This design was run with modified .lib files in place of the original ASAP7 PDK's. Gate delays, capacitances and power were changed (see the excerpt below), so these are not the results of the original ASAP7. The PDK's .lef, .gds and wire RC files are unchanged.

$ cat src/rtl/fx_pt_round_sat.sv
// fx_pt_round_sat
//   Output stage placed after the fixed-point adder. Takes the widened
//   (2*WIDTH+1)-bit sum, rescales it by SH = FRAC_IN-FRAC_OUT bits with
//   optional round-half-up, then saturates to WIDTH bits in the adder's
//   number format (0 unsigned, 1 two's complement, 2 sign-magnitude).
//   Two register stages with valid/ready flow control, plus a saturating
//   counter of overflowing output transfers.
//
// Ports
//   clk        rising-edge clock
//   rst_n      asynchronous active-low reset
//   in_valid   in_sum is valid
//   in_ready   stage can accept in_sum this cycle
//   in_sum     adder sum, 2*WIDTH+1 bits
//   out_valid  out_res is valid
//   out_ready  consumer accepts out_res
//   out_res    rounded, saturated result, WIDTH bits
//   out_ovf    out_res was clamped (qualified by out_valid)
//   clr_cnt    synchronous clear of ovf_cnt (wins over an increment)
//   ovf_cnt    number of overflowing output transfers, sticks at all-ones
module fx_pt_round_sat #(
  parameter int SGN      = 1,
  parameter int WIDTH    = 5,
  parameter int FRAC_IN  = 4,
  parameter int FRAC_OUT = 0,
  parameter int RND_MODE = 1,
  parameter int CNT_W    = 8
) (
  input  logic               clk,
  input  logic               rst_n,
  input  logic               in_valid,
  output logic               in_ready,
  input  logic [2*WIDTH:0]   in_sum,
  output logic               out_valid,
  input  logic               out_ready,
  output logic [WIDTH-1:0]   out_res,
  output logic               out_ovf,
  input  logic               clr_cnt,
  output logic [CNT_W-1:0]   ovf_cnt
);

  localparam int IN_W = 2*WIDTH + 1;
  localparam int SH   = FRAC_IN - FRAC_OUT;
  // One extra bit so the rounding add can never wrap.
  localparam int RW   = IN_W + 1;

  localparam logic [RW-1:0] RND_ONE = RW'(1);
  localparam logic [RW-1:0] RND     = (RND_MODE == 1 && SH > 0) ?
                                      (RND_ONE << ((SH > 0) ? SH - 1 : 0)) : '0;
  localparam logic [RW-1:0] U_MAX   = RW'((1 << WIDTH) - 1);
  localparam logic [RW-1:0] S_MAX   = RW'((1 << (WIDTH - 1)) - 1);

  if (SGN < 0 || SGN > 2) begin : g_bad_sgn
    $error("fx_pt_round_sat: illegal SGN=%0d (legal: 0, 1, 2)", SGN);
  end
  if (FRAC_IN < FRAC_OUT) begin : g_bad_frac
    $error("fx_pt_round_sat: FRAC_IN (%0d) < FRAC_OUT (%0d)", FRAC_IN, FRAC_OUT);
  end

  // ---------------------------------------------------------------- state
  logic              s1_valid_q;
  logic [RW-1:0]     s1_r_q;
  logic              s1_sign_q;
  logic              out_valid_q;
  logic [WIDTH-1:0]  out_res_q;
  logic              out_ovf_q;
  logic [CNT_W-1:0]  ovf_cnt_q;

  // ------------------------------------------------------------ handshake
  logic s2_free, in_fire, s2_load, out_fire;

  // s2_free looks only at out_ready and state, so in_ready never depends
  // on in_valid.
  assign s2_free  = !out_valid_q || out_ready;
  assign in_ready = !s1_valid_q || s2_free;
  assign in_fire  = in_valid && in_ready;
  assign s2_load  = s1_valid_q && s2_free;
  assign out_fire = out_valid_q && out_ready;

  // -------------------------------------------------------- stage 1 comb
  logic [RW-1:0] ext_w, sum_w, s1_r_d;
  logic          s1_sign_d;

  always_comb begin
    ext_w     = '0;
    s1_sign_d = 1'b0;
    case (SGN)
      0:       ext_w = {1'b0, in_sum};
      1:       ext_w = {in_sum[IN_W-1], in_sum};
      default: begin
        // Sign-magnitude: round the magnitude alone, carry the sign aside.
        ext_w     = {2'b00, in_sum[IN_W-2:0]};
        s1_sign_d = in_sum[IN_W-1];
      end
    endcase
    sum_w = ext_w + RND;
    // Arithmetic shift for two's complement makes ties go toward +inf.
    if (SGN == 1) s1_r_d = $signed(sum_w) >>> SH;
    else          s1_r_d = sum_w >> SH;
  end

  // -------------------------------------------------------- stage 2 comb
  logic [WIDTH-1:0] out_res_d;
  logic             out_ovf_d;

  always_comb begin
    out_res_d = '0;
    out_ovf_d = 1'b0;
    case (SGN)
      0: begin
        if (s1_r_q > U_MAX) begin
          out_res_d = '1;
          out_ovf_d = 1'b1;
        end else begin
          out_res_d = s1_r_q[WIDTH-1:0];
        end
      end
      1: begin
        if ($signed(s1_r_q) > $signed(S_MAX)) begin
          out_res_d = {1'b0, {(WIDTH-1){1'b1}}};
          out_ovf_d = 1'b1;
        end else if ($signed(s1_r_q) < $signed(~S_MAX)) begin
          // ~S_MAX is -2^(WIDTH-1) at RW bits.
          out_res_d = {1'b1, {(WIDTH-1){1'b0}}};
          out_ovf_d = 1'b1;
        end else begin
          out_res_d = s1_r_q[WIDTH-1:0];
        end
      end
      default: begin
        if (s1_r_q > S_MAX) begin
          out_res_d = {s1_sign_q, {(WIDTH-1){1'b1}}};
          out_ovf_d = 1'b1;
        end else if (s1_r_q == '0) begin
          // A magnitude that rounded to zero is always emitted as +0.
          out_res_d = '0;
        end else begin
          out_res_d = {s1_sign_q, s1_r_q[WIDTH-2:0]};
        end
      end
    endcase
  end

  // ------------------------------------------------------------ registers
  always_ff @(posedge clk or negedge rst_n) begin
    if (!rst_n) begin
      s1_valid_q  <= 1'b0;
      s1_r_q      <= '0;
      s1_sign_q   <= 1'b0;
      out_valid_q <= 1'b0;
      out_res_q   <= '0;
      out_ovf_q   <= 1'b0;
      ovf_cnt_q   <= '0;
    end else begin
      // Stage 1 refills in the same cycle it hands its word to stage 2.
      if (in_fire) begin
        s1_valid_q <= 1'b1;
        s1_r_q     <= s1_r_d;
        s1_sign_q  <= s1_sign_d;
      end else if (s2_load) begin
        s1_valid_q <= 1'b0;
      end

      // Stage 2 only changes when it is empty or being drained, which
      // keeps out_res/out_ovf stable across a stall.
      if (s2_load) begin
        out_valid_q <= 1'b1;
        out_res_q   <= out_res_d;
        out_ovf_q   <= out_ovf_d;
      end else if (out_ready) begin
        out_valid_q <= 1'b0;
      end

      if (clr_cnt) begin
        ovf_cnt_q <= '0;
      end else if (out_fire && out_ovf_q && (ovf_cnt_q != '1)) begin
        ovf_cnt_q <= ovf_cnt_q + 1'b1;
      end
    end
  end

  assign out_valid = out_valid_q;
  assign out_res   = out_res_q;
  assign out_ovf   = out_ovf_q;
  assign ovf_cnt   = ovf_cnt_q;

endmodule

$ cat config.mk
export PLATFORM = asap7
export DESIGN_NAME = fx_pt_round_sat
export DESIGN_NICKNAME = d
export VERILOG_FILES = /design/src/rtl/fx_pt_round_sat.sv
export SDC_FILE = /design/constraint.sdc
export NUM_CORES = 1
export LEC_CHECK = 0
export CAP_MARGIN = 15
export CORE_MARGIN = 2.5
export CORE_UTILIZATION = 45
export CORNER = WC
export CTS_CLUSTER_DIAMETER = 8
export DETAILED_ROUTE_END_ITERATION = 8
export DONT_BUFFER_PORTS = 1
export PLACE_DENSITY = 0.64
export SYNTH_ARGS = -nofsm -noshare
export SYNTH_HDL_FRONTEND = slang
export SYNTH_SLANG_ARGS = --single-unit
export WC_NLDM_LIB_FILES = /design/modified/asap7sc7p5t_AO_RVT_SS_nldm_211120.lib /design/modified/asap7sc7p5t_INVBUF_RVT_SS_nldm_220122.lib /design/modified/asap7sc7p5t_OA_RVT_SS_nldm_211120.lib /design/modified/asap7sc7p5t_SIMPLE_RVT_SS_nldm_211120.lib /design/modified/asap7sc7p5t_SEQ_RVT_SS_nldm_220123.lib
$ cat constraint.sdc
# times in ps, capacitances in fF
create_clock -name clk -period 495 [get_ports clk]
set_input_delay 49.5 -clock clk [delete_from_list [all_inputs] [get_ports clk]]
set_output_delay 49.5 -clock clk [all_outputs]
set_load 5 [all_outputs]
$ cat asap7_excerpts/config.mk
# Some lines of asap7/config.mk
# A value set with ?= is a default, which the design's own settings replace.
export DONT_USE_CELLS          = *x1p*_ASAP7* *xp*_ASAP7*
export DONT_USE_CELLS          += SDF* ICG*
export IO_PLACER_H             ?= M4
export IO_PLACER_V             ?= M5
export PLACE_DENSITY ?= 0.60
export MIN_ROUTING_LAYER       ?= M2
export MIN_CLK_ROUTING_LAYER   ?= M4
export MAX_ROUTING_LAYER       ?= M7
$ cat asap7_excerpts/tech.lef
# Some lines of asap7/lef/asap7_tech_1x_201209.lef
LAYER M1
  TYPE ROUTING ;
  DIRECTION VERTICAL ;
  PITCH 0.036 ;
  WIDTH 0.018 ;
END M1
LAYER M2
  TYPE ROUTING ;
  DIRECTION HORIZONTAL ;
  WIDTH 0.018 ;
  PITCH 0.045 0.036 ;
END M2
LAYER M3
  TYPE ROUTING ;
  DIRECTION VERTICAL ;
  PITCH 0.036 ;
  WIDTH 0.018 ;
END M3
LAYER M4
  TYPE ROUTING ;
  DIRECTION HORIZONTAL ;
  PITCH 0.048 ;
  WIDTH 0.024 ;
END M4
LAYER M5
  TYPE ROUTING ;
  DIRECTION VERTICAL ;
  PITCH 0.048 ;
  WIDTH 0.024 ;
END M5
LAYER M6
  TYPE ROUTING ;
  DIRECTION HORIZONTAL ;
  PITCH 0.064 ;
  WIDTH 0.032 ;
END M6
LAYER M7
  TYPE ROUTING ;
  DIRECTION VERTICAL ;
  PITCH 0.064 ;
  WIDTH 0.032 ;
  TYPE ROUTING ;
  DIRECTION VERTICAL ;
END M7
# Some lines of asap7/lef/asap7sc7p5t_28_R_1x_220121a.lef
SITE asap7sc7p5t
  CLASS CORE ;
  SIZE 0.054 BY 0.270 ;
END asap7sc7p5t
$ cat asap7_excerpts/setRC.tcl
# Some lines of asap7/setRC.tcl
# kohm/um and fF/um, for estimates until the routed wires are extracted.
set_layer_rc -layer M2 -resistance 4.62311E-02 -capacitance 1.84542E-01
set_layer_rc -layer M3 -resistance 3.63251E-02 -capacitance 1.53955E-01
set_layer_rc -layer M4 -resistance 2.03083E-02 -capacitance 1.89434E-01
set_layer_rc -layer M5 -resistance 1.93005E-02 -capacitance 1.71593E-01
set_layer_rc -layer M6 -resistance 1.18619E-02 -capacitance 1.76146E-01
set_layer_rc -layer M7 -resistance 1.25311E-02 -capacitance 1.47030E-01
set_wire_rc -signal -resistance 3.23151E-02 -capacitance 1.73323E-01
set_wire_rc -clock -resistance 5.13971E-02 -capacitance 1.44549E-01
$ cat asap7_excerpts/modified/cells.lib
/* modified .lib (not the original values) */
/* Excerpt of the modified library that the flow read. It holds, for a selection of cell families,
   the type with the most total area after synthesis of the first run. It also covers part of the
   worst setup path after layout of the first run. Delay tables are given for some arcs of that
   path, cut to the rows and columns near its slews and loads. Further tables are examples, with
   their first few index points only. All files have the units and conditions of the first. Other
   cells, attributes and tables are omitted. */
/* /design/modified/asap7sc7p5t_AO_RVT_SS_nldm_211120.lib (modified) */
library (asap7sc7p5t_AO_RVT_SS_nldm_211120) {
  delay_model : table_lookup;
  capacitive_load_unit (1,ff);
  leakage_power_unit : "1pW";
  time_unit : "1ps";
  voltage_unit : "1V";
  input_threshold_pct_fall : 50;
  input_threshold_pct_rise : 50;
  nom_voltage : 0.63;
  output_threshold_pct_fall : 50;
  output_threshold_pct_rise : 50;
  slew_lower_threshold_pct_fall : 10;
  slew_lower_threshold_pct_rise : 10;
  slew_upper_threshold_pct_fall : 90;
  slew_upper_threshold_pct_rise : 90;
  lu_table_template (delay_template_7x7_x1) {
    variable_1 : input_net_transition;
    variable_2 : total_output_net_capacitance;
  }
  cell (AOI21x1_ASAP7_75t_R) {
    area : 0.11664;
    leakage_power () {
      value : 1229.96;
    }
    pin (Y) {
      direction : output;
      function : "(!A1 * !B) + (!A2 * !B)";
      max_capacitance : 23.04;
      timing () {
        related_pin : "A1";
        timing_sense : negative_unate;
        timing_type : combinational;
        cell_rise (delay_template_7x7_x1) {
          index_1 ("5, 10, 20");
          index_2 ("0.36, 0.72, 1.44");
          values ( \
            "18.1872, 21.8991, 29.0461", \
            "19.9824, 23.7213, 30.9718", \
            "23.3799, 27.3014, 34.59" \
          );
        }
      }
    }
    pin (A1) {
      direction : input;
      capacitance : 1.36917;
    }
    pin (A2) {
      direction : input;
      capacitance : 1.17752;
    }
    pin (B) {
      direction : input;
      capacitance : 1.41825;
    }
  }
}
/* /design/modified/asap7sc7p5t_INVBUF_RVT_SS_nldm_220122.lib (modified) */
library (asap7sc7p5t_INVBUF_RVT_SS_nldm_211120) {
  lu_table_template (delay_template_7x7_x1) {
    variable_1 : input_net_transition;
    variable_2 : total_output_net_capacitance;
  }
  power_lut_template (power_template_7x7_x1) {
    variable_1 : input_transition_time;
    variable_2 : total_output_net_capacitance;
  }
  cell (BUFx2_ASAP7_75t_R) {
    area : 0.0729;
    leakage_power () {
      value : 697.783;
    }
    pin (Y) {
      direction : output;
      function : "A";
      max_capacitance : 92.16;
      timing () {
        related_pin : "A";
        timing_sense : positive_unate;
        timing_type : combinational;
        cell_rise (delay_template_7x7_x1) {
          index_1 ("5, 10");
          index_2 ("1.44, 2.88, 5.76");
          values ( \
            "31.9733, 38.9133, 51.5687", \
            "34.4585, 41.4295, 53.9547" \
          );
        }
      }
    }
    pin (A) {
      direction : input;
      capacitance : 0.45585;
    }
  }
  cell (INVx1_ASAP7_75t_R) {
    area : 0.04374;
    leakage_power () {
      value : 360.651;
    }
    pin (Y) {
      direction : output;
      function : "!A";
      max_capacitance : 46.08;
      timing () {
        related_pin : "A";
        timing_sense : negative_unate;
        timing_type : combinational;
        cell_rise (delay_template_7x7_x1) {
          index_1 ("5, 10");
          index_2 ("0.72, 1.44");
          values ( \
            "12.9168, 19.0103", \
            "15.2172, 21.3526" \
          );
        }
      }
      internal_power () {
        related_pin : "A";
        rise_power (power_template_7x7_x1) {
          index_1 ("5, 10");
          index_2 ("0.72, 1.44");
          values ( \
            "0.107384, 0.109042", \
            "0.104314, 0.106677" \
          );
        }
      }
    }
    pin (A) {
      direction : input;
      capacitance : 0.607704;
    }
  }
}
/* /design/modified/asap7sc7p5t_OA_RVT_SS_nldm_211120.lib (modified) */
library (asap7sc7p5t_OA_RVT_SS_nldm_211120) {
  lu_table_template (delay_template_7x7_x1) {
    variable_1 : input_net_transition;
    variable_2 : total_output_net_capacitance;
  }
  cell (OA21x2_ASAP7_75t_R) {
    area : 0.10206;
    leakage_power () {
      value : 1073.14;
    }
    pin (Y) {
      direction : output;
      function : "(A1 * B) + (A2 * B)";
      max_capacitance : 92.16;
      timing () {
        related_pin : "A1";
        timing_sense : positive_unate;
        timing_type : combinational;
        cell_rise (delay_template_7x7_x1) {
          index_1 ("5, 10, 20");
          index_2 ("1.44, 2.88");
          values ( \
            "36.2368, 43.1994", \
            "38.0741, 45.0463", \
            "42.2168, 49.1558" \
          );
        }
      }
    }
    pin (A1) {
      direction : input;
      capacitance : 0.692557;
    }
    pin (A2) {
      direction : input;
      capacitance : 0.732947;
    }
    pin (B) {
      direction : input;
      capacitance : 0.717671;
    }
  }
}
/* /design/modified/asap7sc7p5t_SIMPLE_RVT_SS_nldm_211120.lib (modified) */
library (asap7sc7p5t_SIMPLE_RVT_SS_nldm_211120) {
  lu_table_template (delay_template_7x7_x1) {
    variable_1 : input_net_transition;
    variable_2 : total_output_net_capacitance;
  }
  power_lut_template (power_template_7x7_x1) {
    variable_1 : input_transition_time;
    variable_2 : total_output_net_capacitance;
  }
  cell (AND3x1_ASAP7_75t_R) {
    area : 0.08748;
    leakage_power () {
      value : 633.276;
    }
    pin (Y) {
      direction : output;
      function : "(A * B * C)";
      max_capacitance : 46.08;
    }
    pin (A) {
      direction : input;
      capacitance : 0.526721;
    }
    pin (B) {
      direction : input;
      capacitance : 0.490688;
    }
    pin (C) {
      direction : input;
      capacitance : 0.489929;
    }
  }
  cell (AND3x2_ASAP7_75t_R) {
    area : 0.10206;
    pin (Y) {
      direction : output;
      function : "(A * B * C)";
      max_capacitance : 92.16;
      timing () {
        related_pin : "C";
        timing_sense : positive_unate;
        timing_type : combinational;
        cell_fall (delay_template_7x7_x1) {
          index_1 ("20, 40");
          index_2 ("1.44, 2.88");
          values ( \
            "48.4591, 55.3191", \
            "59.1608, 66.0077" \
          );
        }
      }
    }
    pin (A) {
      direction : input;
      capacitance : 0.526145;
    }
    pin (B) {
      direction : input;
      capacitance : 0.489103;
    }
    pin (C) {
      direction : input;
      capacitance : 0.520533;
    }
  }
  cell (NAND2x1_ASAP7_75t_R) {
    area : 0.08748;
    leakage_power () {
      value : 499.751;
    }
    pin (Y) {
      direction : output;
      function : "(!A) + (!B)";
      max_capacitance : 46.08;
      timing () {
        related_pin : "A";
        timing_sense : negative_unate;
        timing_type : combinational;
        cell_rise (delay_template_7x7_x1) {
          index_1 ("5, 10");
          index_2 ("0.72, 1.44");
          values ( \
            "16.6058, 21.8713", \
            "18.4298, 23.7405" \
          );
        }
      }
      internal_power () {
        related_pin : "B";
        rise_power (power_template_7x7_x1) {
          index_1 ("5, 10");
          index_2 ("0.72, 1.44");
          values ( \
            "0.182704, 0.188419", \
            "0.1752, 0.182356" \
          );
        }
      }
    }
    pin (A) {
      direction : input;
      capacitance : 1.08213;
    }
    pin (B) {
      direction : input;
      capacitance : 1.0816;
    }
  }
  cell (NOR2x1_ASAP7_75t_R) {
    area : 0.08748;
    leakage_power () {
      value : 473.385;
    }
    pin (Y) {
      direction : output;
      function : "(!A * !B)";
      max_capacitance : 46.08;
      timing () {
        related_pin : "A";
        timing_sense : negative_unate;
        timing_type : combinational;
        cell_rise (delay_template_7x7_x1) {
          index_1 ("5, 10, 20");
          index_2 ("0.72, 1.44, 2.88");
          values ( \
            "11.0163, 14.6899, 21.9569", \
            "12.3057, 16.0065, 23.3033", \
            "14.5377, 18.2662, 25.6075" \
          );
        }
      }
    }
    pin (A) {
      direction : input;
      capacitance : 1.12825;
    }
    pin (B) {
      direction : input;
      capacitance : 1.14678;
    }
  }
  cell (OR3x1_ASAP7_75t_R) {
    area : 0.08748;
    leakage_power () {
      value : 757.096;
    }
    pin (Y) {
      direction : output;
      function : "(A) + (B) + (C)";
      max_capacitance : 46.08;
    }
    pin (A) {
      direction : input;
      capacitance : 0.609589;
    }
    pin (B) {
      direction : input;
      capacitance : 0.567102;
    }
    pin (C) {
      direction : input;
      capacitance : 0.567681;
    }
  }
  cell (OR4x1_ASAP7_75t_R) {
    area : 0.10206;
    pin (Y) {
      direction : output;
      function : "(A) + (B) + (C) + (D)";
      max_capacitance : 46.08;
      timing () {
        related_pin : "D";
        timing_sense : positive_unate;
        timing_type : combinational;
        cell_fall (delay_template_7x7_x1) {
          index_1 ("40, 80, 160");
          index_2 ("0.72, 1.44, 2.88");
          values ( \
            "88.6774, 97.5961, 111.819", \
            "96.4072, 105.44, 119.714", \
            "106.065, 115.556, 130.469" \
          );
        }
      }
    }
    pin (A) {
      direction : input;
      capacitance : 0.614927;
    }
    pin (B) {
      direction : input;
      capacitance : 0.565967;
    }
    pin (C) {
      direction : input;
      capacitance : 0.561497;
    }
    pin (D) {
      direction : input;
      capacitance : 0.58269;
    }
  }
  cell (OR4x2_ASAP7_75t_R) {
    area : 0.11664;
    pin (Y) {
      direction : output;
      function : "(A) + (B) + (C) + (D)";
      max_capacitance : 92.16;
      timing () {
        related_pin : "D";
        timing_sense : positive_unate;
        timing_type : combinational;
        cell_fall (delay_template_7x7_x1) {
          index_1 ("40, 80");
          index_2 ("2.88, 5.76");
          values ( \
            "118.344, 134.465", \
            "126.487, 142.526" \
          );
        }
      }
    }
    pin (A) {
      direction : input;
      capacitance : 0.61317;
    }
    pin (B) {
      direction : input;
      capacitance : 0.563622;
    }
    pin (C) {
      direction : input;
      capacitance : 0.56099;
    }
    pin (D) {
      direction : input;
      capacitance : 0.580846;
    }
  }
  cell (OR5x1_ASAP7_75t_R) {
    area : 0.11664;
    pin (Y) {
      direction : output;
      function : "(A) + (B) + (C) + (D) + (E)";
      max_capacitance : 46.08;
      timing () {
        related_pin : "B";
        timing_sense : positive_unate;
        timing_type : combinational;
        cell_fall (delay_template_7x7_x1) {
          index_1 ("20, 40, 80");
          index_2 ("0.72, 1.44, 2.88");
          values ( \
            "93.1804, 103.15, 118.909", \
            "98.3514, 108.338, 124.076", \
            "109.56, 119.563, 135.386" \
          );
        }
      }
    }
    pin (A) {
      direction : input;
      capacitance : 0.536194;
    }
    pin (B) {
      direction : input;
      capacitance : 0.48256;
    }
    pin (C) {
      direction : input;
      capacitance : 0.480845;
    }
    pin (D) {
      direction : input;
      capacitance : 0.482266;
    }
    pin (E) {
      direction : input;
      capacitance : 0.523554;
    }
  }
  cell (TIEHIx1_ASAP7_75t_R) {
    area : 0.04374;
    leakage_power () {
      value : 0.473978;
    }
    pin (H) {
      direction : output;
      function : "1";
    }
  }
  cell (XOR2x2_ASAP7_75t_R) {
    area : 0.16038;
    leakage_power () {
      value : 1184.95;
    }
    pin (Y) {
      direction : output;
      function : "(A * !B) + (!A * B)";
      max_capacitance : 92.16;
      timing () {
        related_pin : "A";
        timing_sense : positive_unate;
        timing_type : combinational;
        when : "!B";
        cell_rise (delay_template_7x7_x1) {
          index_1 ("5, 10");
          index_2 ("1.44, 2.88");
          values ( \
            "37.904, 44.91", \
            "39.5754, 46.5664" \
          );
        }
      }
    }
    pin (A) {
      direction : input;
      capacitance : 0.931981;
    }
    pin (B) {
      direction : input;
      capacitance : 0.991272;
    }
  }
}
/* /design/modified/asap7sc7p5t_SEQ_RVT_SS_nldm_220123.lib (modified) */
library (asap7sc7p5t_SEQ_RVT_SS_nldm_220123) {
  lu_table_template (delay_template_7x7) {
    variable_1 : input_net_transition;
    variable_2 : total_output_net_capacitance;
  }
  power_lut_template (passive_power_template_7x1) {
    variable_1 : input_transition_time;
  }
  cell (DFFASRHQNx1_ASAP7_75t_R) {
    area : 0.37908;
    leakage_power () {
      value : 2482.72;
    }
    pin (QN) {
      direction : output;
      function : "IQN";
      max_capacitance : 46.08;
      timing () {
        related_pin : "CLK";
        timing_sense : non_unate;
        timing_type : rising_edge;
        cell_fall (delay_template_7x7) {
          index_1 ("80, 160, 320");
          index_2 ("1.44, 2.88");
          values ( \
            "95.0762, 107.016", \
            "108.235, 120.17", \
            "126.882, 138.782" \
          );
        }
      }
    }
    pin (CLK) {
      direction : input;
      capacitance : 0.433982;
      internal_power () {
        when : "(!D * !RESETN * !SETN * !QN)";
        rise_power (passive_power_template_7x1) {
          index_1 ("5, 10");
          values ( \
            "0.250476, 0.248621" \
          );
        }
      }
    }
    pin (D) {
      direction : input;
      capacitance : 0.527811;
    }
    pin (RESETN) {
      direction : input;
      capacitance : 0.704025;
    }
    pin (SETN) {
      direction : input;
      capacitance : 1.02641;
    }
    ff (IQN,IQNN) {
      clear : "!SETN";
      clocked_on : "CLK";
      next_state : "!D";
      preset : "!RESETN";
    }
  }
}
(results with the modified .lib)
# Word-level counts from Yosys, hierarchy flattened
# Cells that the tools add are included.
[totals]
output_inout_bits = 16
in_bits = 16
mem_count = 0
register_bits = 24
mem_bits_ro = 0
wordCells = 33
latchBits = 0
mem_bits_rw = 0
[classes]
shifts = 0
n_reduce_logical = 12
mul = 0
n_eq_ne = 1
addsub = 2
div_mod_pow = 0
mux = 10
bitwise = 0
n_lt_le_gt_ge = 2
[ops]
columns = ["op", "n"]
rows = [
  ["$mux W8", 2],
  ["$add A11 B5 Y12 const B", 1],
  ["$mux W5", 2],
  ["$add A8 B1 Y8 const B", 1],
  ["$gt A8 B5 Y1 const B", 1],
  ["$lt A8 B5 Y1 const B", 1],
  ["$ne A8 B8 Y1 const B", 1],
  ["$mux W1", 6],
  ["$reduce_bool A2 Y1", 3],
  ["$logic_and A1 B1 Y1", 5],
  ["$logic_not A1 Y1", 2],
  ["$logic_or A1 B1 Y1", 2],
]

# Longest topological paths before layout
# Gate-level depths: netlist of the first run.
[logic_depth]
word_depth = 5
ltp_mapped = 7
mapped_depth_nobuf = 4

# Worst setup path after synthesis of the first run
# Ideal clock, no wire load.
[synth_timing]
path_type = "register to register"
start = "register ovf_cnt_q[0] (netlist: ovf_cnt[0])"
end = "register ovf_cnt_q[6] (netlist: ovf_cnt[6])"
t_required_ps = 484.1
setup_ps = 10.9
path_stages_with_launch = 6
arrival_time_ps = 481.0
setup_slack_ps = 3.1
path_buffers = 1
synth_period_minus_slack_ps = 491.9
cell_sequence = "DFFASRHQNx1 -> BUFx6f -> OR5x1 -> OR4x2 -> OR4x1 -> AND3x2"
[synth_via]
elab_chain_cells = 3
elab_cells_between_ends = 6
cone_classes = "add/sub: 1; eq/ne: 1; mux: 2; reduce/logical: 2"
[synth_rtl]
columns = ["element", "line", "text"]
rows = [
  ["from (decl)", "67", "logic [CNT_W-1:0] ovf_cnt_q;"],
  ["from (signal assigned)", "177", "ovf_cnt_q <= ovf_cnt_q + 1'b1;"],
  ["$add A8 B1 Y8 or $ne A8 B8 Y1 (tied branches)", "177, 176", ""],
  ["$mux W8 or $logic_and A1 B1 Y1 (tied branches)", "176", "end else if (out_fire && out_ovf_q && (ovf_cnt_q != '1)) begin"],
  ["$mux W8 or $reduce_bool A2 Y1 (tied branches)", "-", ""],
]
# Several ways; a longest one is shown, not always the timed one. The select of a mux whose other input is x is not followed.
# A chain may end at the register's enable or synchronous reset.

# Final worst setup path of the first run
[layout_timing]
start = "register ovf_cnt_q[1] (netlist: ovf_cnt[1])"
end = "register ovf_cnt_q[6] (netlist: ovf_cnt[6])"
# The elaborated chain is that of the path after synthesis.

# Cells and area after synthesis of the first run, for the excerpt's cell types
[synth_cell_usage]
columns = ["cell_type", "n", "area_um2"]
rows = [
  ["DFFASRHQNx1", 24, 9.098],
  ["NAND2x1", 11, 0.962],
  ["INVx1", 21, 0.919],
  ["AOI21x1", 7, 0.816],
  ["OA21x2", 8, 0.816],
  ["OR3x1", 8, 0.700],
  ["BUFx2", 7, 0.510],
  ["XOR2x2", 3, 0.481],
  ["AND3x1", 5, 0.437],
  ["OR4x2", 3, 0.350],
  ["NOR2x1", 3, 0.262],
  ["OR4x1", 2, 0.204],
  ["OR5x1", 1, 0.117],
  ["AND3x2", 1, 0.102],
  ["TIEHIx1", 1, 0.044],
  ["other types (11)", 29, 3.280],
  ["all cells", 134, 19.100],
]

# Slew, load and delay along the final worst setup path of the first run
# With extracted wires. A load is pins plus wire; the timer also models wire resistance, so a delay can differ from the table's value at that load.
[layout_launch]
path_type = "register to register"
launch_clk_at_ps = 95.4
[layout_arcs]
columns = ["cell_type", "pins", "edges", "input_wire_delay_ps", "input_transition_ps", "fanout", "load_cap_fF", "arc_delay_ps"]
rows = [
  ["DFFASRHQNx1", "CLK to QN", "rise to fall", 0.0, 81.3, 3, 2.14, 101.0],
  ["OR5x1", "B to Y", "fall to fall", 0.2, 44.7, 2, 1.37, 108.7],
  ["OR4x2", "D to Y", "fall to fall", 0.1, 47.0, 5, 4.96, 131.0],
  ["OR4x1", "D to Y", "fall to fall", 0.8, 68.8, 1, 0.67, 93.6],
  ["AND3x2", "C to Y", "fall to fall", 0.1, 32.3, 1, 0.75, 51.8],
]
[layout_capture]
arrival_time_ps = 582.7
t_required_ps = 600.1
setup_slack_ps = 17.4

(results with the modified .lib)
==> impl_metrics.py, run 1 <==
metrics = {
    "setup_path": {
        "cp_data_arrival_time_ps": 583,
        "path_buf_inv": 0,
        "crit_type": "reg2reg",
        "cp.required_ps": 600,
        "slowest_stage": "OR4x2",
        "ff2ff_setup_slack_ps": 17,
        "path_delay_family": "simple AND/OR/NAND/NOR gates",
        "cp-end-kind": "register",
        "cp_max_fo": 5,
        "worstPathCellList": "OR5x1 -> OR4x2 -> OR4x1 -> AND3x2",
        "startpoint_type": "register",
        "critPathMaxStageDelay_ps": 131,
    },
    "sta": {
        "rsz0062_at_grt": "no",
        "period_minus_slack_ps": 477.6,
        "fin_skew_ps": 9.437,
        "maxSlewViolCount": 0,
        "relSlewSlack_pct": 34.40,
        "fin_tns_setup_ps": 0,
        "fin_crit_sh_pct": 96.49,
        "setup_violations": 0,
        "fmax_mhz": 2094,
        "worst_pin_slew_ps": 209.9,
        "hold_viol": 0,
    },
    "cts": {
        "ctsResizeCount": 0,
        "cts_buffer_depth": 2,
        "h-tree-depth": 1,
        "numCtsBuffers": 3,
        "post_cts.repair.setup_buffers": 0,
        "clk_pin_slew_ps": 81,
        "holdBufCountCts": 15,
        "clock-sinks": 24,
        "cts_tree": "built",
        "cts_root_buf": "BUFx2",
        "clk-insertion-delay-late_ps": 96,
    },
    "global_routing": {
        "grt.overflow.total": 0,
        "grt_pass1_vias": 1219,
        "grt_max_degree": 25,
        "grt_first_pass_wirelength_um": 587,
        "grt_usage_pct": 3.332,
    },
    "pwr": {
        "p_comb_share_pct": 29.3,
        "pwr-share-clk_pct": 19.3,
        "ir_worst_vdd_mv": 1.230,
        "swShare_pct": 35.12,
        "p_leak_nw": 107.2,
        "power.switching_mw": 0.03750,
        "p_seq_share_pct": 51.3,
        "p_per_area_mw_per_mm2": 4552,
        "p_int_mw": 0.06918,
    },
    "placement": {
        "hpwl_um": 290.4,
        "gp_congestion": 0.4959,
        "placedCellCount": 205,
        "port-buffer-count": 0,
        "placed_area_um2": 21.67,
    },
    "logic_synthesis": {
        "syn_area_per_cell_um2": 0.1425,
        "synth_cell_types": 26,
        "synth_area_um2": 19.10,
        "ys_ff_latch": 24,
        "ys_seq_area_share_pct": 47.63,
        "postSynthCellCount": 134,
        "yosys_warnings": 1,
    },
    "job": {
        "cap_violations": 0,
    },
    "min_path": {
        "hold_path.class": "in2reg",
    },
    "layout": {
        "fin_cells": 229,
        "num_antenna_cells": 0,
        "synthToLayoutAreaGrowth_pct": 22.82,
        "final_cell_area_um2": 23.46,
        "fin_nets": 200,
        "drive_above_1_share_pct": 32.24,
    },
    "floorplanning": {
        "pin_count": 32,
        "die_w_um": 11.51,
        "die_area_um2": 132.6,
        "core.rowCount": 23,
        "die_h_um": 11.51,
        "start_util_pct": 47.86,
        "core_um2": 39.91,
    },
    "drt": {
        "wl_m2_um": 138,
        "drt.antenna.violating_nets": 0,
        "wl_m3_um": 159,
        "drc": 0,
        "wirelength_um": 365,
        "dr_wl_m4_um": 57,
        "drt_iter0_drc": 27,
        "firstDrtPassIters": 2,
        "routedWlPerCell_um": 1.594,
        "vias": 1349,
        "viasPerCell": 5.891,
    },
    "status": {
        "status": "complete, no violations",
    },
}
metrics by stage:
stage                     utilization [%]  total power [mW]  setup slack [ps]  hold WS, ps
after floorplan                         -           0.08222             3.130        25.77
after global placement              54.29           0.08383             23.43        27.10
after detailed placement            54.29           0.08427             21.46        27.27
after CTS                           57.87            0.1069             17.80       0.4902
after global routing                58.79            0.1107             10.44        2.003
final                               58.79            0.1068             17.38        5.343
cell usage after synthesis:
library cell / number / share of area [%]
BUFx6f: 1 / 0.76
DFFASRHQNx1: 24 / 48
OAI21x1: 7 / 4.3
XOR2x2: 3 / 2.5
AOI22x1: 2 / 1.5
INVx1: 21 / 4.8
AND3x2: 1 / 0.53
AND5x1: 1 / 0.61
OR5x2: 1 / 0.69
BUFx2: 7 / 2.7
OA21x2: 8 / 4.3
TIEHIx1: 1 / 0.23
AO21x1: 4 / 1.8
AOI21x1: 7 / 4.3
OR4x2: 3 / 1.8
BUFx3: 1 / 0.46
AND2x2: 1 / 0.46
NOR2x1: 3 / 1.4
AND3x1: 5 / 2.3
OR3x1: 8 / 3.7
OR5x1: 1 / 0.61
OR4x1: 2 / 1.1
OR2x2: 3 / 1.4
AO22x1: 4 / 2.7
OA211x2: 4 / 2.4
NAND2x1: 11 / 5.0
path summary, 6_finish.rpt:
kind | startpoint | to | depth (start not counted)
setup / recovery | ovf_cnt[1]$_DFFE_PN0P_ | ovf_cnt[6]$_DFFE_PN0P_ | 4
hold / removal | in_valid | s1_r_q[4]$_DFFE_PN0P_ | 3
setup reg to reg | ovf_cnt[1]$_DFFE_PN0P_ | ovf_cnt[6]$_DFFE_PN0P_ | 4
hold reg to reg | s1_r_q[3]$_DFFE_PN0P_ | s1_r_q[3]$_DFFE_PN0P_ | 1
max in group asynchronous | rst_n | s1_r_q[6]$_DFFE_PN0P_ | 2
min in group asynchronous | rst_n | ovf_cnt[0]$_DFFE_PN0P_ | 2
cells by family after synthesis:
| logic type | after synthesis | share of synthesized area (%) |
|---|---|---|
| compound gates | 36 | 21.37 |
| buf+inv | 30 | 8.702 |
| other cells | 1 | 0.2290 |
| xor+xnor | 3 | 2.519 |
| flops | 24 | 47.63 |
| simple gates | 40 | 19.54 |
cell type report:
cell class,count,area (µm²)
tie,24,1.050
inverter,21,0.9185
timing repair buffer,31,2.420
tap,46,1.341
clock buffer,4,0.3353
sequential,24,9.098
multi-input combinational,79,8.296
fill,217,16.45
per-layer routing:
metal  track usage, %  share of wire, %  vias to the layer above
M1                  -                 -                      523
M2              7.184                38                      737
M3              5.726                44                       76
M4              2.705                16                       13
M5             0.8192               2.5                        0
M6                  0                 0                        0
M7                  0                 0                        -
cell usage in the layout, fill, tap and decap left out:
master / instances
AND2x2: 1
AND3x1: 5
AND3x2: 1
AND5x1: 1
AO21x1: 4
AO22x1: 4
AOI21x1: 7
AOI22x1: 2
BUFx2: 23
BUFx3: 11
BUFx4f: 1
DFFASRHQNx1: 24
INVx1: 21
NAND2x1: 11
NOR2x1: 3
OA211x2: 4
OA21x2: 8
OAI21x1: 7
OR2x2: 3
OR3x1: 8
OR4x1: 2
OR4x2: 3
OR5x1: 1
OR5x2: 1
TIEHIx1: 24
XOR2x2: 3
worst register-to-register path: cells and delay by family (launching register included):
family           cells  stage delay [ps]
and+or+nand+nor      4              386
DFF                  1              101
sequential cells by signal, indices dropped and copies added (netlist names):
register    cells
out_valid       1
ovf_cnt         8
s1_r_q          8
s1_valid_q      1
out_ovf         1
out_res         5
power by group through the flow:
stage                     registers (mW)  logic [mW]  clock network, mW
after floorplan                   0.0545      0.0278                  0
after CTS                         0.0549      0.0310             0.0210
after detailed placement          0.0562      0.0281                  0
after global placement            0.0561      0.0278                  0
final                             0.0548      0.0313             0.0206
after global routing              0.0553      0.0330             0.0224
Power figures use the tool's default switching activity.
==> run 2: changes to the inputs <==
--- a/config.mk
+++ b/config.mk
@@ -6,13 +6,13 @@
 export NUM_CORES = 1
 export LEC_CHECK = 0
 export CAP_MARGIN = 15
-export CORE_MARGIN = 2.5
-export CORE_UTILIZATION = 45
+export CORE_MARGIN = 1.2
+export CORE_UTILIZATION = 49
 export CORNER = WC
 export CTS_CLUSTER_DIAMETER = 8
 export DETAILED_ROUTE_END_ITERATION = 8
 export DONT_BUFFER_PORTS = 1
-export PLACE_DENSITY = 0.64
+export PLACE_DENSITY = 0.69
 export SYNTH_ARGS = -nofsm -noshare
 export SYNTH_HDL_FRONTEND = slang
 export SYNTH_SLANG_ARGS = --single-unit
(results with the modified .lib)
==> run 2 against run 1 <==
  * Count of clock-buffer cells in the layout down 1
  * Combinational power down 4%
  * Die area down 44%
  * Critical endpoint unchanged
  * Clock power down 6%
  * Sequential share of layout area up 0.59 points
  * Total power down 2.1%
  * Via count down 5.1%
==> impl_metrics.py, run 2 (synthesis gave the netlist of run 1 again) <==
metrics = {
    "sta": {
        "worst_pin_slew_ps": 199.7,
        "fin_crit_sh_pct": 97.74,
        "fmax_mhz": 2067,
        "relSlewSlack_pct": 37.60,
        "rsz0062_at_grt": "no",
        "period_minus_slack_ps": 483.8,
        "fin_tns_setup_ps": 0,
        "setup_violations": 0,
        "maxSlewViolCount": 0,
        "setup_ws_ps": 11.18,
        "hold_viol": 0,
        "fin_skew_ps": 9.875,
    },
    "pwr": {
        "p_leak_nw": 105.3,
        "p_per_area_mw_per_mm2": 4524,
        "ir_worst_vdd_mv": 1.488,
        "fin_total_pwr_mw": 0.1046,
    },
    "min_path": {
        "hold_path.class": "in2reg",
        "hold_path_depth": 3,
        "min_from": "in_valid",
        "worstHoldEndpoint": "s1_r_q[4]$_DFFE_PN0P_",
    },
    "layout": {
        "synthToLayoutAreaGrowth_pct": 20.99,
        "layout_common_cells": "24 x DFFASRHQNx1, 24 x TIEHIx1, 22 x BUFx2",
        "final_cell_area_um2": 23.11,
        "num_antenna_cells": 0,
        "drive_above_1_share_pct": 31.11,
        "fin_nets": 197,
        "n_fill_cell": 202,
        "multi_input_area_um2": 8.296,
        "register_area_um2": 9.098,
    },
    "drt": {
        "wirelength_um": 314,
        "routedWlPerCell_um": 1.402,
        "firstDrtPassIters": 2,
        "drc": 0,
        "viasPerCell": 5.714,
        "vias": 1280,
        "drt_iter0_drc": 6,
        "drt.antenna.violating_nets": 0,
    },
    "cts": {
        "numCtsBuffers": 3,
        "clk-insertion-delay-late_ps": 98,
        "post_cts.repair.setup_buffers": 0,
        "cts_root_buf": "BUFx2",
        "cts_tree": "built",
        "clk_pin_slew_ps": 83,
        "cts_buffer_depth": 2,
        "h-tree-depth": 1,
        "clock-sinks": 24,
    },
    "setup_path": {
        "crit_type": "reg2reg",
        "path_delay_family": "simple AND/OR/NAND/NOR gates",
        "worstPathCellList": "OR5x1 -> OR4x2 -> OR4x1 -> AND3x2",
        "worst_r2r_endpoint": "ovf_cnt[6]$_DFFE_PN0P_",
        "critPathMaxStageDelay_ps": 131,
        "path_buf_inv": 0,
        "cp-end-kind": "register",
        "timing.rr.start": "ovf_cnt[1]$_DFFE_PN0P_",
        "ff2ff_setup_slack_ps": 11,
        "startpoint_type": "register",
        "reg2regPathDepth": 4,
        "slowest_stage": "OR4x2",
        "cp.required_ps": 594,
        "path_depth": 4,
        "cp_max_fo": 5,
        "cp_data_arrival_time_ps": 582,
    },
    "status": {
        "status": "complete, no violations",
    },
    "floorplanning": {
        "pin_count": 32,
        "die_h_um": 8.643,
        "core.rowCount": 22,
        "die_area_um2": 74.70,
        "die_w_um": 8.643,
        "start_util_pct": 52.23,
        "core_um2": 36.57,
    },
    "global_routing": {
        "grt_max_degree": 25,
        "grt.overflow.total": 0,
        "grt_first_pass_wirelength_um": 542,
        "grt_pass1_vias": 1268,
        "grt_usage_pct": 5.437,
    },
    "job": {
        "cap_violations": 0,
    },
    "placement": {
        "placed_area_um2": 21.43,
        "pre_cts_ws_ps": 20.84,
        "hpwl_um": 247.4,
        "port-buffer-count": 0,
        "gp_congestion": 0.4812,
    },
}
==> run 2: what timing repair did <==
item | in CTS | in global routing
hold buffers | 19 | 0
endpoints found under the hold margin | 36 | 0
resized for setup | 0 | 0
==> run 2: power by group <==
group          internal [mW]  total, mW  switching, mW  leakage (nW)
clock                0.00566     0.0194         0.0137          1.59
sequential            0.0502     0.0550        0.00480          34.9
combinational         0.0111     0.0302         0.0190          68.8
==> run 2: cell type report <==
| cell class | instances | share of cell area [%] |
|---|---|---|
| Tie cell | 24 | 4.543 |
| Timing Repair Buffer | 28 | 9.401 |
| Multi-Input combinational cell | 79 | 35.90 |
| Clock inverter | 1 | 0.3155 |
| Clock buffer | 3 | 0.9464 |
| Inverter | 21 | 3.975 |
| Tap cell | 44 | 5.552 |
| Sequential cell | 24 | 39.37 |
==> run 2: worst max-delay path by stage <==
| stage | slack (ps) | startpoint | to |
|---|---|---|---|
| floorplan | 3 | ovf_cnt[0]$_DFFE_PN0P_ | ovf_cnt[6]$_DFFE_PN0P_ |
| detailed placement | 21 | ovf_cnt[4]$_DFFE_PN0P_ | ovf_cnt[6]$_DFFE_PN0P_ |
| global route | 5 | ovf_cnt[1]$_DFFE_PN0P_ | ovf_cnt[6]$_DFFE_PN0P_ |
| global placement | 23 | ovf_cnt[4]$_DFFE_PN0P_ | ovf_cnt[6]$_DFFE_PN0P_ |
| finish | 11 | ovf_cnt[1]$_DFFE_PN0P_ | ovf_cnt[6]$_DFFE_PN0P_ |
| CTS | 14 | ovf_cnt[1]$_DFFE_PN0P_ | ovf_cnt[6]$_DFFE_PN0P_ |
==> run 2: per-layer routing <==
layer	GRT usage (%)	wire, µm	vias up
M7	0	0	-
M6	0	0	0
M5	2.138	11	0
M4	1.676	26	15
M3	12.01	168	75
M2	10.51	108	673
M1	-	-	517
==> run 2: worst register-to-register path, stage delays in order, from the launching register on <==
cell and delay [ps]:
DFFASRHQNx1 100, OR5x1 110, OR4x2 131, OR4x1 94, AND3x2 51
==> run 2: through the flow <==
| stage | utilization, % | instances | hold slack (ps) |
|---|---|---|---|
| after detailed placement | 58.61 | 201 | 26.60 |
| after global routing | 63.20 | 224 | 1.411 |
| final | 63.20 | 224 | 4.595 |
| after floorplan | - | 157 | 25.77 |
| after global placement | 58.61 | 201 | 26.68 |
| after CTS | 63.20 | 224 | 4.651 |
==> run 3: changes to the inputs <==
--- a/config.mk
+++ b/config.mk
@@ -6,6 +6,7 @@
 export NUM_CORES = 1
 export LEC_CHECK = 0
 export CAP_MARGIN = 15
+export CORE_ASPECT_RATIO = 0.9
 export CORE_MARGIN = 1.2
 export CORE_UTILIZATION = 49
 export CORNER = WC
@@ -13,6 +14,7 @@
 export DETAILED_ROUTE_END_ITERATION = 8
 export DONT_BUFFER_PORTS = 1
 export PLACE_DENSITY = 0.69
+export SKIP_LAST_GASP = 1
 export SYNTH_ARGS = -nofsm -noshare
 export SYNTH_HDL_FRONTEND = slang
 export SYNTH_SLANG_ARGS = --single-unit
(results with the modified .lib)
==> run 3 against run 2 <==
  * Combinational power is essentially flat
  * Clock skew shrank 0.32 ps
  * Count of clock-buffer cells in the layout is the same
  * Worst hold slack gained 8.8 ps
==> impl_metrics.py, run 3 (synthesis gave the netlist of run 1 again) <==
metrics = {
    "sta": {
        "fin_skew_ps": 9.558,
        "setup_ws_ps": 12.46,
        "worst_pin_slew_ps": 200.1,
        "relSlewSlack_pct": 37.46,
        "setup_violations": 0,
        "fin_tns_setup_ps": 0,
        "fmax_mhz": 2072,
        "rsz0062_at_grt": "no",
        "fin_crit_sh_pct": 97.48,
        "hold_viol": 0,
        "maxSlewViolCount": 0,
        "period_minus_slack_ps": 482.5,
    },
    "cts": {
        "clk_pin_slew_ps": 85,
        "clk-insertion-delay-late_ps": 99,
        "cts_root_buf": "BUFx2",
        "cts_tree": "built",
        "numCtsBuffers": 3,
        "h-tree-depth": 1,
        "ctsResizeCount": 0,
        "cts_buffer_depth": 2,
        "clock-sinks": 24,
    },
    "drt": {
        "vias": 1302,
        "drc": 0,
        "wirelength_um": 321,
        "routedWlPerCell_um": 1.446,
        "viasPerCell": 5.865,
        "drt.antenna.violating_nets": 0,
        "firstDrtPassIters": 3,
        "drt_iter0_drc": 30,
    },
    "placement": {
        "port-buffer-count": 0,
        "pre_cts_ws_ps": 12.60,
        "placedCellCount": 198,
        "placed_area_um2": 21.29,
        "hpwl_um": 249.1,
        "gp_congestion": 0.5114,
    },
    "layout": {
        "register_area_um2": 9.098,
        "synthToLayoutAreaGrowth_pct": 20.61,
        "fin_nets": 197,
        "final_cell_area_um2": 23.04,
        "multi_input_area_um2": 8.296,
        "num_antenna_cells": 0,
        "layout_common_cells": "24 x DFFASRHQNx1, 24 x TIEHIx1, 23 x BUFx2",
        "n_fill_cell": 203,
        "drive_above_1_share_pct": 31.11,
        "fin_cells": 222,
    },
    "min_path": {
        "worstHoldEndpoint": "s1_r_q[4]$_DFFE_PN0P_",
        "hold_path.class": "in2reg",
        "min_from": "in_sum[8]",
        "hold_path_depth": 3,
    },
    "setup_path": {
        "startpoint_type": "register",
        "worstPathCellList": "OR5x1 -> OR4x2 -> OR3x1 -> AOI21x1",
        "cp_max_fo": 5,
        "cp_data_arrival_time_ps": 564,
        "cp.required_ps": 576,
        "reg2regPathDepth": 4,
        "timing.rr.start": "ovf_cnt[4]$_DFFE_PN0P_",
        "slowest_stage": "OR4x2",
        "ff2ff_setup_slack_ps": 12,
        "worst_r2r_endpoint": "ovf_cnt[7]$_DFFE_PN0P_",
        "cp-end-kind": "register",
        "critPathMaxStageDelay_ps": 127,
        "crit_type": "reg2reg",
    },
    "floorplanning": {
        "core.rowCount": 21,
        "die_h_um": 8.323,
        "pin_count": 32,
        "start_util_pct": 51.55,
        "die_area_um2": 74.75,
        "die_w_um": 8.981,
        "core_um2": 37.05,
    },
    "pwr": {
        "ir_worst_vdd_mv": 1.289,
        "p_leak_nw": 104.8,
        "p_per_area_mw_per_mm2": 4562,
    },
    "global_routing": {
        "grt_pass1_vias": 1280,
        "grt_first_pass_wirelength_um": 556,
        "grt_usage_pct": 5.753,
        "grt.overflow.total": 0,
        "grt_max_degree": 25,
    },
    "status": {
        "status": "complete, no violations",
    },
    "job": {
        "cap_violations": 0,
    },
}
## run 3: report_power, final
group	switching, mW	internal [mW]	total [mW]	leakage (nW)
clock	0.0140	0.00567	0.0197	1.59
sequential	0.00472	0.0502	0.0549	34.9
combinational	0.0193	0.0111	0.0305	68.3
total	0.0380	0.0669	0.105	105
## run 3: cell type report
| type | count | share of cell area [%] |
|---|---|---|
| sequential | 24 | 39.49 |
| multi-input combinational | 79 | 36.01 |
| timing repair buffer | 28 | 9.367 |
| tap | 42 | 5.316 |
| tie | 24 | 4.557 |
| inverter | 21 | 3.987 |
| clock buffer | 3 | 0.9494 |
| clock inverter | 1 | 0.3165 |
## run 3: per-layer routing
layer / wire, µm / share of wire [%] / up-vias / track usage [%]
M1: - / - / 517 / -
M2: 117 / 36 / 713 / 12.07
M3: 158 / 49 / 57 / 11.46
M4: 32 / 10 / 15 / 2.303
M5: 12 / 3.7 / 0 / 2.396
M6: 0 / 0 / 0 / 0
M7: 0 / 0 / - / 0
## run 3: worst max-delay path by stage
stage	startpoint	end	cells past startpoint
after CTS	ovf_cnt[4]$_DFFE_PN0P_	ovf_cnt[7]$_DFFE_PN0P_	4
final	ovf_cnt[4]$_DFFE_PN0P_	ovf_cnt[7]$_DFFE_PN0P_	4
after floorplan	ovf_cnt[0]$_DFFE_PN0P_	ovf_cnt[6]$_DFFE_PN0P_	5
after global routing	ovf_cnt[4]$_DFFE_PN0P_	ovf_cnt[7]$_DFFE_PN0P_	4
after global placement	ovf_cnt[4]$_DFFE_PN0P_	ovf_cnt[6]$_DFFE_PN0P_	4
after detailed placement	ovf_cnt[4]$_DFFE_PN0P_	ovf_cnt[6]$_DFFE_PN0P_	4
## run 3: through the flow
step	utilization (%)	total power, mW	hold slack [ps]
after floorplan	-	0.08222	25.77
after global placement	57.46	0.08308	26.70
after detailed placement	57.46	0.08359	26.76
after CTS	61.79	0.1051	1.035
after global routing	62.18	0.1090	9.521
final	62.18	0.1051	13.43
## run 3: worst max-delay path, delay by kind of cell, from the launching register on
family / cells / cell delay [ps]
compound gates: 1 / 34
flops: 1 / 93
simple gates: 3 / 337
## run 3: timing repair
item | 4_1_cts | 5_1_grt
endpoints found under the hold margin | 36 | 2
setup buffers | 0 | 0
hold buffers | 18 | 2
endpoints found under the setup margin | 0 | 1
